**src/rtl/cpu_csr_pkg.sv**
```systemverilog
// ---------------------------------------------------------------------------
// cpu_csr_pkg
// Shared definitions for the Zicsr execute stage and the CSR register file:
//   - CSR address constants and the list of implemented addresses
//   - funct3 encodings of the CSR instructions
//   - FSM state encoding of the execute stage
// ---------------------------------------------------------------------------
package cpu_csr_pkg;

    localparam int CSR_XLEN   = 32;
    localparam int CSR_ADDR_W = 12;

    // Supervisor CSRs
    localparam logic [CSR_ADDR_W-1:0] CSR_SSTATUS   = 12'h100;
    localparam logic [CSR_ADDR_W-1:0] CSR_SIE       = 12'h104;
    localparam logic [CSR_ADDR_W-1:0] CSR_STVEC     = 12'h105;
    localparam logic [CSR_ADDR_W-1:0] CSR_SSCRATCH  = 12'h140;
    localparam logic [CSR_ADDR_W-1:0] CSR_SEPC      = 12'h141;
    localparam logic [CSR_ADDR_W-1:0] CSR_SCAUSE    = 12'h142;
    localparam logic [CSR_ADDR_W-1:0] CSR_STVAL     = 12'h143;
    localparam logic [CSR_ADDR_W-1:0] CSR_SIP       = 12'h144;
    localparam logic [CSR_ADDR_W-1:0] CSR_SATP      = 12'h180;
    // Machine CSRs
    localparam logic [CSR_ADDR_W-1:0] CSR_MSTATUS   = 12'h300;
    localparam logic [CSR_ADDR_W-1:0] CSR_MISA      = 12'h301;
    localparam logic [CSR_ADDR_W-1:0] CSR_MIE       = 12'h304;
    localparam logic [CSR_ADDR_W-1:0] CSR_MTVEC     = 12'h305;
    localparam logic [CSR_ADDR_W-1:0] CSR_MSCRATCH  = 12'h340;
    localparam logic [CSR_ADDR_W-1:0] CSR_MEPC      = 12'h341;
    localparam logic [CSR_ADDR_W-1:0] CSR_MCAUSE    = 12'h342;
    localparam logic [CSR_ADDR_W-1:0] CSR_MTVAL     = 12'h343;
    localparam logic [CSR_ADDR_W-1:0] CSR_MIP       = 12'h344;
    // Read-only counters and IDs (addr[11:10] == 2'b11)
    localparam logic [CSR_ADDR_W-1:0] CSR_CYCLE     = 12'hC00;
    localparam logic [CSR_ADDR_W-1:0] CSR_TIME      = 12'hC01;
    localparam logic [CSR_ADDR_W-1:0] CSR_INSTRET   = 12'hC02;
    localparam logic [CSR_ADDR_W-1:0] CSR_CYCLEH    = 12'hC80;
    localparam logic [CSR_ADDR_W-1:0] CSR_INSTRETH  = 12'hC82;
    localparam logic [CSR_ADDR_W-1:0] CSR_MHARTID   = 12'hF14;

    localparam int CSR_IMPL_N = 24;

    localparam logic [CSR_ADDR_W-1:0] CSR_IMPL_LIST [CSR_IMPL_N] = '{
        CSR_SSTATUS, CSR_SIE, CSR_STVEC, CSR_SSCRATCH, CSR_SEPC, CSR_SCAUSE,
        CSR_STVAL, CSR_SIP, CSR_SATP,
        CSR_MSTATUS, CSR_MISA, CSR_MIE, CSR_MTVEC, CSR_MSCRATCH, CSR_MEPC,
        CSR_MCAUSE, CSR_MTVAL, CSR_MIP,
        CSR_CYCLE, CSR_TIME, CSR_INSTRET, CSR_CYCLEH, CSR_INSTRETH, CSR_MHARTID
    };

    // funct3 of the SYSTEM opcode; 000 and 100 are not CSR instructions.
    typedef enum logic [2:0] {
        F3_ILL0 = 3'b000,
        F3_RW   = 3'b001,
        F3_RS   = 3'b010,
        F3_RC   = 3'b011,
        F3_ILL4 = 3'b100,
        F3_RWI  = 3'b101,
        F3_RSI  = 3'b110,
        F3_RCI  = 3'b111
    } csr_funct3_e;

    typedef enum logic [1:0] {
        ST_IDLE  = 2'd0,
        ST_READ  = 2'd1,
        ST_WRITE = 2'd2,
        ST_DONE  = 2'd3
    } csr_state_e;

    function automatic logic csr_is_implemented(input logic [CSR_ADDR_W-1:0] addr);
        logic hit;
        hit = 1'b0;
        for (int i = 0; i < CSR_IMPL_N; i++) begin
            if (addr == CSR_IMPL_LIST[i]) hit = 1'b1;
        end
        return hit;
    endfunction

endpackage

```
**src/rtl/cpu_csr_addr_check.sv**
```systemverilog
// ---------------------------------------------------------------------------
// cpu_csr_addr_check
// Combinational CSR address decode, shared with trap/privilege logic.
// Ports:
//   addr        in   CSR address
//   wants_write in   the access will write the CSR
//   legal       out  address implemented and not a write to a read-only CSR
//   read_only   out  address lies in the read-only space (addr[11:10]==2'b11)
// ---------------------------------------------------------------------------
module cpu_csr_addr_check
    import cpu_csr_pkg::*;
(
    input  logic [CSR_ADDR_W-1:0] addr,
    input  logic                  wants_write,
    output logic                  legal,
    output logic                  read_only
);

    assign read_only = (addr[CSR_ADDR_W-1 -: 2] == 2'b11);
    assign legal     = csr_is_implemented(addr) && !(wants_write && read_only);

endmodule

```
**src/rtl/cpu_csr_unit.sv**
```systemverilog
// ---------------------------------------------------------------------------
// cpu_csr_unit
// Zicsr execute stage. Runs one CSRRW/RS/RC(I) as a read-modify-write on the
// CSR file interface and returns the old value for rd.
// Sequence: IDLE -> READ -> [WRITE] -> DONE -> IDLE.
// Ports:
//   clk, rst            clock; asynchronous active-low reset
//   start               launch request, sampled only in IDLE
//   funct3, csr_sel     opcode and target CSR address
//   rs1_val, rs1_idx    register operand / rs1 index (uimm in immediate forms)
//   busy                high while an operation is in flight
//   done                one-cycle completion pulse; rd_val/illegal valid
//   rd_val, illegal     old CSR value (0 if illegal) and illegal flag
//   csr_addr, csr_wdata, csr_wr, csr_rdata   CSR file interface
// ---------------------------------------------------------------------------
module cpu_csr_unit
    import cpu_csr_pkg::*;
#(
    parameter int XLEN   = CSR_XLEN,
    parameter int ADDR_W = CSR_ADDR_W
) (
    input  logic              clk,
    input  logic              rst,
    input  logic              start,
    input  logic [2:0]        funct3,
    input  logic [ADDR_W-1:0] csr_sel,
    input  logic [XLEN-1:0]   rs1_val,
    input  logic [4:0]        rs1_idx,
    output logic              busy,
    output logic              done,
    output logic [XLEN-1:0]   rd_val,
    output logic              illegal,
    output logic [ADDR_W-1:0] csr_addr,
    output logic [XLEN-1:0]   csr_wdata,
    output logic              csr_wr,
    input  logic [XLEN-1:0]   csr_rdata
);

    csr_state_e        r_state;
    csr_state_e        w_next_state;

    logic [2:0]        r_funct3;
    logic [ADDR_W-1:0] r_addr;
    logic [XLEN-1:0]   r_rs1_val;
    logic [4:0]        r_rs1_idx;
    logic [XLEN-1:0]   r_old;

    csr_funct3_e       w_f3;
    logic              w_accept;
    logic              w_f3_valid;
    logic              w_wants_write;
    logic              w_addr_legal;
    logic              w_read_only;
    logic              w_illegal;
    logic [XLEN-1:0]   w_src;
    logic [XLEN-1:0]   w_wdata;

    // -----------------------------------------------------------------------
    // Decode of the latched instruction; stable for the whole operation.
    // -----------------------------------------------------------------------
    assign w_f3       = csr_funct3_e'(r_funct3);
    assign w_accept   = (r_state == ST_IDLE) && start;
    assign w_f3_valid = (r_funct3[1:0] != 2'b00);

    // RW forms always write; set/clear forms write only when rs1/uimm != 0.
    assign w_wants_write = w_f3_valid &&
                           ((r_funct3[1:0] == 2'b01) || (r_rs1_idx != 5'd0));

    assign w_src = r_funct3[2] ? {{(XLEN-5){1'b0}}, r_rs1_idx} : r_rs1_val;

    cpu_csr_addr_check u_addr_check (
        .addr        (r_addr),
        .wants_write (w_wants_write),
        .legal       (w_addr_legal),
        .read_only   (w_read_only)
    );

    // Read-only handling is folded into w_addr_legal; the flag is exposed for
    // other users of the checker.
    logic w_unused;
    assign w_unused  = w_read_only;

    assign w_illegal = !w_f3_valid || !w_addr_legal;

    always_comb begin
        unique case (w_f3)
            F3_RS, F3_RSI: w_wdata = r_old | w_src;
            F3_RC, F3_RCI: w_wdata = r_old & ~w_src;
            default:       w_wdata = w_src;
        endcase
    end

    // -----------------------------------------------------------------------
    // State register
    // -----------------------------------------------------------------------
    // NOTE: sequential state uses non-blocking assignments so every flop
    // samples pre-edge values regardless of block ordering.
    always_ff @(posedge clk or negedge rst) begin
        if (!rst) r_state <= ST_IDLE;
        else      r_state <= w_next_state;
    end

    // -----------------------------------------------------------------------
    // Operand capture and old-value register
    // -----------------------------------------------------------------------
    // NOTE: these are plain datapath flops, not a memory array, so they get
    // the async reset too and never carry X into rd_val or csr_wdata.
    always_ff @(posedge clk or negedge rst) begin
        if (!rst) begin
            r_funct3  <= '0;
            r_addr    <= '0;
            r_rs1_val <= '0;
            r_rs1_idx <= '0;
            r_old     <= '0;
        end else begin
            if (w_accept) begin
                r_funct3  <= funct3;
                r_addr    <= csr_sel;
                r_rs1_val <= rs1_val;
                r_rs1_idx <= rs1_idx;
            end
            if (r_state == ST_READ) r_old <= csr_rdata;
        end
    end

    // -----------------------------------------------------------------------
    // Next state and outputs. Outputs decode from the state register only, so
    // an asynchronous reset removes csr_wr in the same instant.
    // -----------------------------------------------------------------------
    // NOTE: every output gets a default before the case, so no path leaves a
    // signal unassigned and no latch is inferred.
    always_comb begin
        w_next_state = r_state;
        csr_addr     = '0;
        csr_wdata    = '0;
        csr_wr       = 1'b0;
        done         = 1'b0;
        illegal      = 1'b0;
        rd_val       = '0;

        unique case (r_state)
            ST_IDLE: begin
                if (start) w_next_state = ST_READ;
            end
            ST_READ: begin
                csr_addr = r_addr;
                if (w_illegal || !w_wants_write) w_next_state = ST_DONE;
                else                             w_next_state = ST_WRITE;
            end
            ST_WRITE: begin
                csr_addr     = r_addr;
                csr_wr       = 1'b1;
                csr_wdata    = w_wdata;
                w_next_state = ST_DONE;
            end
            ST_DONE: begin
                done         = 1'b1;
                illegal      = w_illegal;
                rd_val       = w_illegal ? '0 : r_old;
                w_next_state = ST_IDLE;
            end
            default: w_next_state = ST_IDLE;
        endcase
    end

    assign busy = (r_state != ST_IDLE);

endmodule

```
**config.mk**
```make
export PLATFORM = asap7
export DESIGN_NAME = cpu_csr_unit
export DESIGN_NICKNAME = d
export VERILOG_FILES = /design/src/rtl/cpu_csr_pkg.sv /design/src/rtl/cpu_csr_addr_check.sv /design/src/rtl/cpu_csr_unit.sv
export SDC_FILE = /design/constraint.sdc
export NUM_CORES = 1
export LEC_CHECK = 0
export ABC_AREA = 1
export CAP_MARGIN = 20
export CORE_MARGIN = 2.5
export CORE_UTILIZATION = 28
export CORNER = TC
export DETAILED_ROUTE_END_ITERATION = 10
export DONT_BUFFER_PORTS = 1
export GPL_TIMING_DRIVEN = 0
export PLACE_DENSITY = 0.49
export SETUP_SLACK_MARGIN = 15.0
export SYNTH_ARGS = -nofsm -noshare
export SYNTH_HDL_FRONTEND = slang
export SYNTH_SLANG_ARGS = --single-unit
```
**constraint.sdc**
```tcl
# times in ps, capacitances in fF
create_clock -name clk -period 365 [get_ports clk]
set_input_delay 54.75 -clock clk [delete_from_list [all_inputs] [get_ports clk]]
set_output_delay 54.75 -clock clk [all_outputs]
set_load 3 [all_outputs]
```
# Yosys cells after proc, flatten, opt, wreduce, memory -nomap -nowiden
# Index checks and enable logic that the tools add are counted.
# op_classes
eq_ne	34
muxes	36
bitwise	3
reduce_logical	18
# op_table
operator	count
2-to-1 mux 32 bit	4
equality test 12 x 10 -> 1 bit, second input constant	9
equality test 12 x 9 -> 1 bit, second input constant	9
equality test 12 bit, second input constant	6
case mux 32 bit (2 select lines)	1
bitwise AND 32 bit	1
NOT 32 bit	1
bitwise OR 32 bit	1
2-to-1 mux 1 bit	28
2-to-1 mux 12 bit	1
case mux 2 bit (4 select lines)	1
equality test 2 bit, second input constant	3
equality test 3 x 2 -> 1 bit, second input constant	2
equality test 3 bit, second input constant	2
OR reduction 2 bit	3
nonzero test 5 bit	1
equality test 2 x 1 -> 1 bit, second input constant	2
logical AND 1 bit	4
logical NOT 1 bit	4
nonzero test 2 bit	2
logical OR 1 bit	3
logical NOT 2 bit	1
2-to-1 mux 2 bit	1
!= test 2 bit, second input constant	1
# totals
ff_bits	86
inputBits	87

# Logic depth before layout (Yosys ltp)
# Gate-level depths: netlist (run 1).
# depth
ltp_word	31
depth_mapped	10
depth_no_buf	9

# By module
# From an unflattened synthesis (run 1), not the netlist that was laid out.
# unflattened
cells_unflattened	612
area_unflattened_um2	83.223
# modules_own_cells
mod	instances	cells_each	area_each_um2	seq_area_each_um2
cpu_csr_unit	1	566	78.761	32.601
cpu_csr_addr_check	1	46	4.461	0.000

# Least setup slack after synthesis (run 1)
# No wires, ideal clock.
# synth_timing
kind	register to output
startpoint	register r_addr[0]
endpoint	output rd_val[10]
arrival_time_ps	290.8
required_time_ps	310.2
setup_slack_ps	19.4
stages_incl_launch_ff	10
path_cell_list	DFFASRHQNx1 -> NAND2x2 -> NOR2x1 -> NAND2x2 -> NOR2x2 -> NOR2x1 -> NAND2x1 -> OAI21x1 -> BUFx12f -> NOR3x2
# synth_between
elab_chain_len	30
elab_cells_between_ends	53
cone_classes	eq/ne: 24; mux: 26; reduce/logical: 3
# synth_rtl
item	line	rtl
start: declaration	cpu_csr_unit.sv:43	logic [ADDR_W-1:0] r_addr;
start signal: assignment	cpu_csr_unit.sv:118	r_addr <= csr_sel;
equality test 12 x 9 -> 1 bit	cpu_csr_pkg.sv:74	if (addr == CSR_IMPL_LIST[i]) hit = 1'b1;
2-to-1 mux 1 bit (23 in a row)	cpu_csr_pkg.sv:74	
2-to-1 mux 1 bit (*)	cpu_csr_pkg.sv:74	
logical AND 1 bit (*)	cpu_csr_addr_check.sv:20	assign legal = csr_is_implemented(addr) && !(wants_write && read_only);
logical NOT 1 bit (*)	cpu_csr_unit.sv:83	assign w_illegal = !w_f3_valid || !w_addr_legal;
logical OR 1 bit (*)	cpu_csr_unit.sv:83	
2-to-1 mux 32 bit (*)	cpu_csr_unit.sv:159	rd_val = w_illegal ? '0 : r_old;
2-to-1 mux 32 bit (*)	cpu_csr_unit.sv:141	unique case (r_state)
end: declaration	cpu_csr_unit.sv:31	output logic [XLEN-1:0] rd_val,
# Every way passes the cells marked *; elsewhere a longest branch is shown, timed or not.

# Worst setup path in the final report (run 1)
# layout_timing
startpoint	register r_addr[10]
endpoint	output rd_val[21]
# layout_between
elab_chain_len	30
elab_cells_between_ends	56
cone_classes	eq/ne: 25; mux: 26; reduce/logical: 5
# layout_rtl
item	line
equality test 12 x 9 -> 1 bit	cpu_csr_pkg.sv:74
2-to-1 mux 1 bit (24 in a row)	cpu_csr_pkg.sv:74
logical AND 1 bit (*)	cpu_csr_addr_check.sv:20
logical NOT 1 bit (*)	cpu_csr_unit.sv:83
logical OR 1 bit (*)	cpu_csr_unit.sv:83
2-to-1 mux 32 bit (*)	cpu_csr_unit.sv:159
2-to-1 mux 32 bit (*)	cpu_csr_unit.sv:141
# Marks and branches as above.

==> results of run 1 <==
power by group through the flow:
| stage | logic, W | clock network [W] | registers [W] |
|---|---|---|---|
| 2_1_floorplan | 0.000859 | 0 | 0.000674 |
| 3_3_place_gp | 0.000969 | 0 | 0.000695 |
| 3_5_place_dp | 0.000979 | 0 | 0.000696 |
| 4_1_cts | 0.00109 | 0.000175 | 0.000679 |
| 5_1_grt | 0.00122 | 0.000184 | 0.000690 |
| 6_report | 0.00116 | 0.000170 | 0.000677 |
sequential cells by signal (all words and copies together) (netlist names):
register   count
r_old         32
r_funct3       3
r_addr        12
r_rs1_val     32
r_rs1_idx      5
r_state        2
placed cells by master (no fill, tap or decap), types with 21 or more instances in the layout:
| master | count |
|---|---|
| NOR2x1 | 104 |
| NOR3x2 | 32 |
| DFFASRHQNx1 | 86 |
| BUFx3 | 21 |
| AO21x1 | 90 |
| BUFx6f | 22 |
| OR3x1 | 27 |
| BUFx2 | 155 |
| TIEHIx1 | 86 |
| OAI22x1 | 29 |
final timing paths:
path / start / to / slack [ps] / cells past startpoint
worst max-delay path: r_addr[10]$_DFFE_PN0P_ / rd_val[21] / -44 / 10
worst min-delay path: funct3[2] / r_funct3[2]$_DFFE_PN0P_ / 5 / 2
worst max register to register: r_state[1]$_DFFE_PN0P_ / r_addr[7]$_DFFE_PN0P_ / 54 / 8
worst min register to register: r_rs1_val[3]$_DFFE_PN0P_ / r_rs1_val[3]$_DFFE_PN0P_ / 76 / 2
max in group asynchronous: rst / r_rs1_val[22]$_DFFE_PN0P_ / 291 / 2
min in group asynchronous: rst / r_rs1_idx[2]$_DFFE_PN0P_ / 7 / 2
cell families after synthesis:
logic type | after synthesis
AO/OA/AOI/OAI | 137
buffers and inverters | 62
flip-flops | 86
other | 1
AND/OR/NAND/NOR | 236
stage by stage:
step / worst slack [ps] / cells / setup TNS (ps) / instance area, sq um
floorplan: 19.4 / 607 / 0 / 83.8
global placement: -17.0 / 729 / -398 / 87.4
detailed placement: -18.2 / 729 / -442 / 87.4
CTS: -51.6 / 859 / -1529 / 98.7
global route: -68.1 / 903 / -2054 / 104
finish: -44.0 / 903 / -1259 / 104
layer usage:
| metal | vias to the layer above | wire, microns | track usage |
|---|---|---|---|
| M4 | 110 | 302 | 0.0343 |
| M5 | 2 | 123 | 0.0200 |
| M6 | 0 | 0 | 0 |
| M1 | 2163 | - | - |
| M2 | 3349 | 907 | 0.125 |
| M3 | 377 | 1180 | 0.118 |
| M7 | - | 0 | 0 |
what timing repair did:
action | CTS | global route
gates cloned | 1 | 5
setup endpoints to repair | 77 | 72
hold endpoints to repair | 171 | 32
hold buffers | 97 | 32
pin swaps | 5 | 9
setup buffers | 16 | 7
cells in the mapped netlist (all sizes together):
cell type / count / area share
OAI21: 9 / 0.013
DFFASRHQN: 86 / 0.41
OA211: 6 / 0.0087
AO21: 90 / 0.098
AND4: 1 / 0.0013
OR3: 27 / 0.029
AND3: 29 / 0.032
OAI22: 29 / 0.053
NOR3: 34 / 0.12
INV: 15 / 0.0087
AOI21: 3 / 0.0044
NOR2: 117 / 0.13
NAND3: 1 / 0.0020
TIEHI: 1 / 0.00055
AND2: 8 / 0.0087
NAND2: 19 / 0.025
BUF: 47 / 0.061
critical path: stages, from the launching register on:
cell         delay (ps)
DFFASRHQNx1          78
NAND2x2              25
NOR2x1               18
NAND2x1              22
NOR2x1               21
NOR2x2               12
NAND2x1              10
OAI21x1              15
BUFx6f               28
BUFx6f               32
NOR3x2               20
cell type report:
cell class / instances / area (sq um)
Fill cell: 1281 / 174
Multi-Input combinational cell: 373 / 43.2
Sequential cell: 86 / 32.6
Timing Repair Buffer: 158 / 12.9
Buffer: 47 / 5.64
Tie cell: 86 / 3.76
Tap cell: 122 / 3.56
Clock buffer: 12 / 1.27
Inverter: 15 / 0.744
Clock inverter: 4 / 0.365
==> flow_metrics.env, run 1 <==
export IMPL_vias_per_cell=6.65
export IMPL_syn2layout_area_growth_pct=29.7
export IMPL_period_needed_ps=409
export IMPL_final_setup_worst_slack_ps=-44.0
export IMPL_irDropWorstVdd_mv=3.58
export IMPL_fmax_mhz=2450
export IMPL_period_share=1.12
export IMPL_cts_sinks=86
export IMPL_final_nets=863
export IMPL_fin_hold_ws_ps=4.87
export IMPL_ant_nets=0
export IMPL_track_usage=0.0607
export IMPL_synth_compound_area_frac=0.177
export IMPL_synth_area_sq_um=80.1
export IMPL_synthAdderAreaFrac=0
export IMPL_dieArea_sq_um=480
export IMPL_num_vias=6001
export IMPL_synthSimpleGateAreaFrac=0.346
export IMPL_finalSetupViolations=33
export IMPL_grt_pass1_wl_microns=3550
export IMPL_grt_overflow_total=0
export IMPL_cts_tree="built"
export IMPL_io_pins=167
export IMPL_clk_pin_slew_ps=28
export IMPL_slew_viol_final=0
export IMPL_clock_latency_ps=67
export IMPL_synth_warnings=1
export IMPL_synth_xor_area_frac=0
export IMPL_dpl_hpwl_microns=1880
export IMPL_tightest_slew_ps=191
export IMPL_synth_cells=522
export IMPL_critPathKind="reg -> out"
export IMPL_gp_congestion=0.527
export IMPL_wire_per_inst_microns=2.79
export IMPL_initial_core_util=0.289
export IMPL_clock_path_buffers=2
export IMPL_drt_wl_total_microns=2520
export IMPL_status="finished, violations left"
export IMPL_switching_share=0.476
export IMPL_hold_path_class="in -> reg"
export IMPL_drt_iter0_drc=149
export IMPL_finalPower_w=0.00200
export IMPL_grt_pass1_vias=5600
export IMPL_pwr_share_clk=0.085
export IMPL_cp_arrival_ps=354
export IMPL_cts_buffers=9
export IMPL_crit_path_end_kind="primary output"
export IMPL_drive_above_1_share=0.396
export IMPL_synth_comb_area_leader="simple AND/OR/NAND/NOR gates"
export IMPL_p_seq_frac=0.338
export IMPL_diodes=0
export IMPL_port_buffers=0
export IMPL_row_count=61
export IMPL_die_x_microns=21.9
export IMPL_p_switching_w=0.000953
export IMPL_core_area_sq_um=277
export IMPL_intPower_w=0.00105
export IMPL_dr_pass1_iters=4
export IMPL_ys_ff_latch=86
export IMPL_drcViolationCount=0
export IMPL_hold_violations=0
export IMPL_slew_headroom=0.404
export IMPL_rsz0062_at_grt="yes"
export IMPL_htree_levels=3
export IMPL_violations="setup timing"
export IMPL_postSynthAreaPerCell_sq_um=0.154
export IMPL_post_route_util=0.375
export IMPL_start_kind="flop"
export IMPL_cts_root_buf="BUFx4"
export IMPL_leakage_nw=71.2
export IMPL_die_h_microns=21.9
export IMPL_worst_path_max_fanout=8
export IMPL_power_density_nw_per_um2=19300
export IMPL_maxCapViolCount=0
export IMPL_yosysSeqAreaShare=0.407
export IMPL_crit_required_ps=310
export IMPL_grt_max_degree=87
export IMPL_combPwrFrac=0.577
export IMPL_synth_distinct_cells=27
export IMPL_fin_skew_ps=4.91
Power figures use the tool's default switching activity.
==> run 2, diff against run 1 <==
--- a/config.mk
+++ b/config.mk
@@ -6,14 +6,14 @@
 export NUM_CORES = 1
 export LEC_CHECK = 0
 export ABC_AREA = 1
+export BUFFER_PORTS_ARGS = -buffer_cell BUFx3_ASAP7_75t_R
 export CAP_MARGIN = 20
 export CORE_MARGIN = 2.5
-export CORE_UTILIZATION = 28
+export CORE_UTILIZATION = 25
 export CORNER = TC
 export DETAILED_ROUTE_END_ITERATION = 10
-export DONT_BUFFER_PORTS = 1
 export GPL_TIMING_DRIVEN = 0
-export PLACE_DENSITY = 0.49
+export PLACE_DENSITY = 0.5
 export SETUP_SLACK_MARGIN = 15.0
 export SYNTH_ARGS = -nofsm -noshare
 export SYNTH_HDL_FRONTEND = slang
==> flow_metrics.env, run 2 (synthesized netlist as in run 1, its figures left out) <==
export IMPL_drive_above_1_share=0.461
export IMPL_dr_pass1_iters=4
export IMPL_fin_skew_ps=4.64
export IMPL_rsz0062_at_grt="yes"
export IMPL_drt_iter0_drc=86
export IMPL_ant_nets=0
export IMPL_layout_commonest_cell="BUFx3"
export IMPL_maxCapViolCount=0
export IMPL_slew_viol_final=0
export IMPL_finalSetupViolations=33
export IMPL_grt_pass1_vias=5927
export IMPL_syn2layout_area_growth_pct=47.8
export IMPL_vias_per_cell=6.05
export IMPL_cts_tree="built"
export IMPL_worst_path_max_fanout=8
export IMPL_critPathKind="reg -> out"
export IMPL_post_route_util=0.379
export IMPL_period_needed_ps=430
export IMPL_grt_max_degree=35
export IMPL_diodes=0
export IMPL_clk_pin_slew_ps=29
export IMPL_period_share=1.18
export IMPL_slew_headroom=0.735
export IMPL_drt_wl_total_microns=2660
export IMPL_critPathLaunch="r_addr[1]$_DFFE_PN0P_"
export IMPL_violations="setup timing"
export IMPL_finalPower_w=0.00212
export IMPL_cts_root_buf="BUFx4"
export IMPL_fmax_mhz=2320
export IMPL_die_h_microns=22.9
export IMPL_grt_pass1_wl_microns=3820
export IMPL_initial_core_util=0.256
export IMPL_irDropWorstVdd_mv=3.27
export IMPL_design_area_sq_um=118
export IMPL_leakage_nw=99.8
export IMPL_reg2reg_slack_ps=74
export IMPL_dieArea_sq_um=525
export IMPL_htree_levels=3
export IMPL_crit_path_end_kind="primary output"
export IMPL_hold_path_class="in -> async"
export IMPL_r2r_start="r_state[1]$_DFFE_PN0P_"
export IMPL_io_pins=167
export IMPL_hold_violations=0
export IMPL_placed_cell_area_sq_um=103
export IMPL_tightest_slew_ps=84.8
export IMPL_dp_slack_ps=-34.2
export IMPL_clock_path_buffers=2
export IMPL_dpl_hpwl_microns=2030
export IMPL_core_area_sq_um=313
export IMPL_grt_overflow_total=0
export IMPL_crit_required_ps=310
export IMPL_drcViolationCount=0
export IMPL_final_nets=990
export IMPL_num_vias=6285
export IMPL_row_count=65
export IMPL_tns_ps=-1930
export IMPL_port_buffers=166
export IMPL_track_usage=0.0600
export IMPL_status="finished, violations left"
export IMPL_clock_latency_ps=67
export IMPL_final_setup_worst_slack_ps=-65.5
export IMPL_wire_per_inst_microns=2.56
export IMPL_gp_congestion=0.529
export IMPL_start_kind="flop"
export IMPL_cp_arrival_ps=376
export IMPL_final_cell_mix="153 x BUFx3, 108 x BUFx2, 103 x NOR2x1"
export IMPL_power_density_nw_per_um2=17900
export IMPL_cts_sinks=86
export IMPL_cts_buffers=9
export IMPL_reg_largest_list="r_old x32, r_rs1_val x32, r_addr x12"
export IMPL_die_x_microns=22.9
==> run 2: worst paths after layout <==
| kind | endpoint | cells past startpoint |
|---|---|---|
| setup / recovery | rd_val[17] | 11 |
| hold / removal | r_old[13]$_DFFE_PN0P_ | 2 |
| setup reg to reg | r_addr[5]$_DFFE_PN0P_ | 7 |
| hold reg to reg | r_rs1_val[4]$_DFFE_PN0P_ | 2 |
| max in group asynchronous | r_addr[8]$_DFFE_PN0P_ | 3 |
| min in group clk | r_state[0]$_DFFE_PN0P_ | 3 |
==> run 2: through the flow <==
step                std cells  hold slack, ps
floorplan                 607            33.6
global placement          903            76.8
detailed placement        905            65.6
CTS                       991          0.0144
global route             1038           0.755
finish                   1038            4.80
==> run 2: layout make-up <==
type | count | area [sq um]
Buffer | 47 | 5.83
Multi-Input combinational cell | 373 | 42.6
Tie cell | 86 | 3.76
Tap cell | 130 | 3.79
Fill cell | 1567 | 194
Inverter | 15 | 0.787
Sequential cell | 86 | 32.6
Timing Repair Buffer | 285 | 27.4
Clock inverter | 2 | 0.175
Clock buffer | 14 | 1.52
==> run 2: repair_timing <==
action / 4_1_cts / 5_1_grt
pin swaps: 11 / 16
hold buffers: 48 / 36
endpoints found under the hold margin: 66 / 36
cloned: 3 / 5
setup endpoints to repair: 74 / 71
gates resized for setup: 66 / 52
setup buffers: 19 / 6
==> run 2: power breakdown <==
part | internal, W | switching (W)
clock | 0.0000759 | 0.000101
sequential | 0.000478 | 0.000200
combinational | 0.000597 | 0.000665
==> run 2: per-layer routing <==
layer / wire length, microns / vias to the layer above / track usage
M6: 0 / 0 / 0
M4: 186 / 106 / 0.0269
M7: 0 / - / 0
M1: - / 2420 / -
M5: 160 / 0 / 0.0288
M2: 1090 / 3481 / 0.125
M3: 1220 / 278 / 0.113
==> run 2: worst max-delay path: stages (launching register included) <==
cell and delay (ps):
DFFASRHQNx1 82, INVx2 25, NOR2x2 18, NAND2x1 22
NOR2x1 15, NOR2x1 14, NAND2x1 11, OAI21x1 15
BUFx6f 29, BUFx12f 26, NOR3x2 15, BUFx6f 22
